===== src/rtl/sync_fifo.sv =====
// sync_fifo: single-clock FIFO of 2**FIFO_DEPTH_BITS words of DATA_BITS each.
// Pointers carry one extra wrap bit so full and empty can be told apart
// without a separate occupancy counter. Read data is registered; a write
// into an empty FIFO is never bypassed to dataOut.
module sync_fifo #(
    parameter int DATA_BITS       = 8,
    parameter int FIFO_DEPTH_BITS = 3
) (
    input  logic                 clk,
    input  logic                 rst_n,
    input  logic                 we,
    input  logic [DATA_BITS-1:0] dataIn,
    output logic                 wfull,
    input  logic                 re,
    output logic [DATA_BITS-1:0] dataOut,
    output logic                 rempty,
    output logic                 busy
);

    localparam int DEPTH = 1 << FIFO_DEPTH_BITS;
    localparam int PW    = FIFO_DEPTH_BITS + 1;

    // Handshake: a read is accepted when re is high and the FIFO is not empty.
    // A write is accepted when we is high and the FIFO is not full, or when a
    // read is accepted in the same cycle (the read frees the slot the write fills).
    // Requests that are not accepted are dropped with no side effect.

    logic [PW-1:0]        wptr_q, wptr_d;
    logic [PW-1:0]        rptr_q, rptr_d;
    logic [DATA_BITS-1:0] dout_q, dout_d;
    logic [DATA_BITS-1:0] mem_q [DEPTH];
    logic [DATA_BITS-1:0] mem_d [DEPTH];

    logic                 empty_c;
    logic                 full_c;
    logic                 rd_acc;
    logic                 wr_acc;
    logic [FIFO_DEPTH_BITS-1:0] waddr;
    logic [FIFO_DEPTH_BITS-1:0] raddr;

    // Status flags and accept decisions, purely from the current pointers.
    always_comb begin
        waddr   = wptr_q[FIFO_DEPTH_BITS-1:0];
        raddr   = rptr_q[FIFO_DEPTH_BITS-1:0];
        empty_c = (wptr_q == rptr_q);
        full_c  = (waddr == raddr) && (wptr_q[PW-1] != rptr_q[PW-1]);
        rd_acc  = re && !empty_c;
        wr_acc  = we && (!full_c || rd_acc);
    end

    // Next-state for pointers, read data register and storage array.
    always_comb begin
        wptr_d = wptr_q;
        rptr_d = rptr_q;
        dout_d = dout_q;
        mem_d  = mem_q;
        if (wr_acc) begin
            mem_d[waddr] = dataIn;
            wptr_d       = wptr_q + PW'(1);
        end
        if (rd_acc) begin
            // Reads the pre-edge array, so on full+simultaneous write the
            // oldest word is returned, not the one being written.
            dout_d = mem_q[raddr];
            rptr_d = rptr_q + PW'(1);
        end
    end

    // Pointer and read-data registers; reset discards contents logically.
    always_ff @(posedge clk or negedge rst_n) begin
        if (!rst_n) begin
            wptr_q <= '0;
            rptr_q <= '0;
            dout_q <= '0;
        end else begin
            wptr_q <= wptr_d;
            rptr_q <= rptr_d;
            dout_q <= dout_d;
        end
    end

    // Storage array; not reset since empty pointers make old words unreachable.
    always_ff @(posedge clk) begin
        mem_q <= mem_d;
    end

    // Drive outputs from registered state.
    always_comb begin
        wfull   = full_c;
        rempty  = empty_c;
        busy    = !empty_c;
        dataOut = dout_q;
    end

endmodule


===== config.mk =====
export PLATFORM = asap7
export DESIGN_NAME = sync_fifo
export DESIGN_NICKNAME = d
export VERILOG_FILES = /design/src/rtl/sync_fifo.sv
export SDC_FILE = /design/constraint.sdc
export NUM_CORES = 1
export LEC_CHECK = 0
export BUFFER_PORTS_ARGS = -buffer_cell BUFx2_ASAP7_75t_R
export CELL_PAD_IN_SITES_DETAIL_PLACEMENT = 0
export CELL_PAD_IN_SITES_GLOBAL_PLACEMENT = 1
export CORE_MARGIN = 2.5
export CORE_UTILIZATION = 40
export CORNER = BC
export CTS_BUF_LIST = BUFx4_ASAP7_75t_R BUFx8_ASAP7_75t_R
export DETAILED_ROUTE_END_ITERATION = 16
export PLACE_DENSITY_LB_ADDON = 0.1
export SLEW_MARGIN = 20
export SYNTH_ARGS = -nofsm -noshare
export SYNTH_HDL_FRONTEND = slang
export SYNTH_SLANG_ARGS = --single-unit

===== constraint.sdc =====
# times in ps, capacitances in fF
create_clock -name clk -period 480 [get_ports clk]
set_clock_uncertainty 20 [all_clocks]
set_input_delay 96 -clock clk [delete_from_list [all_inputs] [get_ports clk]]
set_output_delay 96 -clock clk [all_outputs]
set_load 1 [all_outputs]

==> impl_metrics.ini <==
[clock_tree]
clock_path_buffers = 2
clkTransAtPathRegs_ps = 18
htreeDepth = 3
cts_tree = built
clock_latency_ps = 48
cts-root-buf = BUFx4
postCtsHoldBufs = 0
cts_made_buffers = 9
postCtsSetupBuffers = 0
cts_resized = 0
clkSinkCount = 80

[power_and_ir_drop]
peakVddDrop_uv = 4440
power_density_nw_per_um2 = 23180
p_leak_nw = 35.02
sw_frac_of_total = 0.3517
intPower_w = 0.0009529
p_comb_frac = 0.494
clkPwrFrac = 0.110
p_seq_frac = 0.397
power.switching_w = 0.0005169

[status]
outcome = finished, final reports clean

[sta]
slew_violations = 0
worstMarginPinSlew_ps = 108.6
relSlewSlack = 0.6606
hold_violations = 0
post-route-min-period_ps = 348.7
fmax_mhz = 2868
setup_violations = 0
rsz0062_at_grt = no
finalSetupTns_ps = 0
period_share = 0.7264

[placed_design]
gp_congestion = 0.5215
port_buffers = 22
dp_hpwl_um = 905.4

[critical_path]
crit_start = wptr_q[0]
end_kind = output pin
required_ps = 364
worstPathArrival_ps = 233
rrSetupSlack_ps = 165
r2r-start = rptr_q[0]
worst-path-max-fanout = 14
slowest_delay_ps = 74
timing.rr.end = wptr_q[1]
slowest_stage = DFFASRHQNx1
reg2reg_depth = 6
worst-setup-path-type = reg2out
worstPathCellList = XOR2x1 -> OR4x2 -> INVx1 -> BUFx2
start_kind = flop

[detailed_routing]
num_vias = 3917
drc = 0
drtIter0Drc = 103
wl_per_cell_um = 2.301
vias_per_cell = 6.884
final_antenna_net_count = 0
drt_pass1_iterations = 2
finalWirelength_mm = 1.309

[cells_and_area]
antenna_cells = 0
multi_input_area_um2 = 28.77
drive_above_1_share = 0.3347
final_util = 0.4373
fillers = 766
nets = 488
seqCellArea_um2 = 24.73
area_delta_synth_final_pct = 5.176

[job]
cap_violations = 0

[floorplanning]
fp-row-count = 44
chipWidth_um = 17.28
dieArea_um2 = 298.5
io_pins = 23
core_um2 = 145.0
start_util = 0.4158
die_h_um = 17.28

[synthesis]
synthesis.area_um2 = 60.29
syn_inst = 463
ys_top_cells_by_area = DFFHQNx1 (31%), OA21x2 (12%), DFFASRHQNx1 (10%)
ys_seq_area_frac = 0.4102
yosysWarningCount = 1
synthArstFlopShare = 0.2000
synth_cell_types = 31
avgSynthCellArea_um2 = 0.1302
yosys.area.top_type = DFFHQNx1
synthFlopType = DFFHQNx1
yosys.area.top_type_share = 0.3096
yosysMostFrequentCell = OA21x2
synth_seq_cells = 80
synth_common_cells = OA21x2 (72), INVx1 (71), DFFHQNx1 (64)

[min_path]
hold_start = wptr_q[3]
whs_endpoint = wptr_q[3]
hold_class = reg2reg
hold_path_depth = 1

[global_route]
grt_pass1_wl_mm = 1.955
grt_overflow_total = 0
grt_pass1_vias = 3463
grt_max_degree = 41
grtUsageTotal = 0.05272
==> registers in the layout, summed over array words and instances, names as in the netlist <==
register  cells
dataOut       8
mem_q        64
rptr_q        4
wptr_q        4
==> kinds of logic (layout without fill, tap and decap cells) <==
group / after synthesis / in the layout / synth area share
other cells: 1 / 16 / 0.0007255
flops: 80 / 80 / 0.4102
simple gates: 121 / 121 / 0.1903
xor+xnor: 15 / 15 / 0.04111
buf+inv: 109 / 112 / 0.1120
compound gates: 137 / 137 / 0.2457
==> how the worst max path moves through the flow <==
stage,end,slack (ps),depth (start not counted)
global route,rempty,122,5
CTS,rempty,128,5
global placement,wptr_q[1],162,6
finish,rempty,131,4
floorplan,rempty,216,5
detailed placement,wptr_q[1],160,6
==> metal layers <==
metal | wire length [um] | GRT usage | vias to the layer above
M1 | - | - | 1532
M4 | 74 | 0.01600 | 21
M5 | 24 | 0.01565 | 0
M6 | 0 | 0 | 0
M2 | 621 | 0.1310 | 2249
M3 | 588 | 0.09416 | 115
M7 | 0 | 0 | -
==> layout by cell type, fill, tap and decap left out <==
cell / count
NOR2x1: 2
XNOR2x2: 7
DFFHQNx1: 64
INVx1: 71
AOI21x1: 8
AND3x1: 1
OR4x1: 3
OAI21x1: 1
NAND2x2: 1
OR5x1: 1
XOR2x1: 1
BUFx3: 2
AND2x2: 3
OA31x2: 8
AND2x4: 1
AND5x2: 1
INVx2: 2
OR4x2: 1
OR3x1: 62
BUFx8: 1
BUFx6f: 1
TIEHIx1: 16
XOR2x2: 3
NAND2x1: 34
DFFASRHQNx1: 16
OA21x2: 72
OA211x2: 16
AND4x1: 4
NOR2x2: 7
BUFx4: 13
BUFx2: 22
AO21x1: 32
XNOR2x1: 4
==> area by class of cell <==
cell class,instances,area share
sequential,80,0.3900
tie,16,0.01104
clock buffer,14,0.02368
multi-input combinational,273,0.4537
timing repair buffer,25,0.03035
tap,88,0.04047
clock inverter,2,0.001840
inverter,71,0.04898
==> metrics by stage <==
| stage | cells | instance area, um2 | hold slack, ps | total power (W) | worst slack (ps) |
|---|---|---|---|---|---|
| floorplan | 478 | 60.94 | 23.66 | 0.001262 | 216.0 |
| global placement | 553 | 61.79 | 25.08 | 0.001318 | 161.8 |
| detailed placement | 553 | 61.79 | 25.50 | 0.001321 | 160.3 |
| CTS | 569 | 63.41 | 26.07 | 0.001476 | 128.0 |
| global route | 569 | 63.41 | 26.86 | 0.001523 | 121.8 |
| finish | 569 | 63.41 | 25.57 | 0.001470 | 131.3 |
==> critical path: cells and delay by family (launching register included) <==
| kind | cells | cell delay [ps] |
|---|---|---|
| flip-flops | 1 | 74 |
| buffers and inverters | 2 | 26 |
| XOR/XNOR | 1 | 31 |
| AND/OR/NAND/NOR | 1 | 52 |
==> power groups by stage <==
stage | clock network (W) | registers [W] | logic, W
2_1_floorplan | 0 | 0.000567 | 0.000695
3_3_place_gp | 0 | 0.000594 | 0.000724
3_5_place_dp | 0 | 0.000594 | 0.000727
4_1_cts | 0.000163 | 0.000584 | 0.000729
5_1_grt | 0.000170 | 0.000591 | 0.000761
6_report | 0.000161 | 0.000583 | 0.000725
No activity file was read; power rests on OpenSTA's default activity.
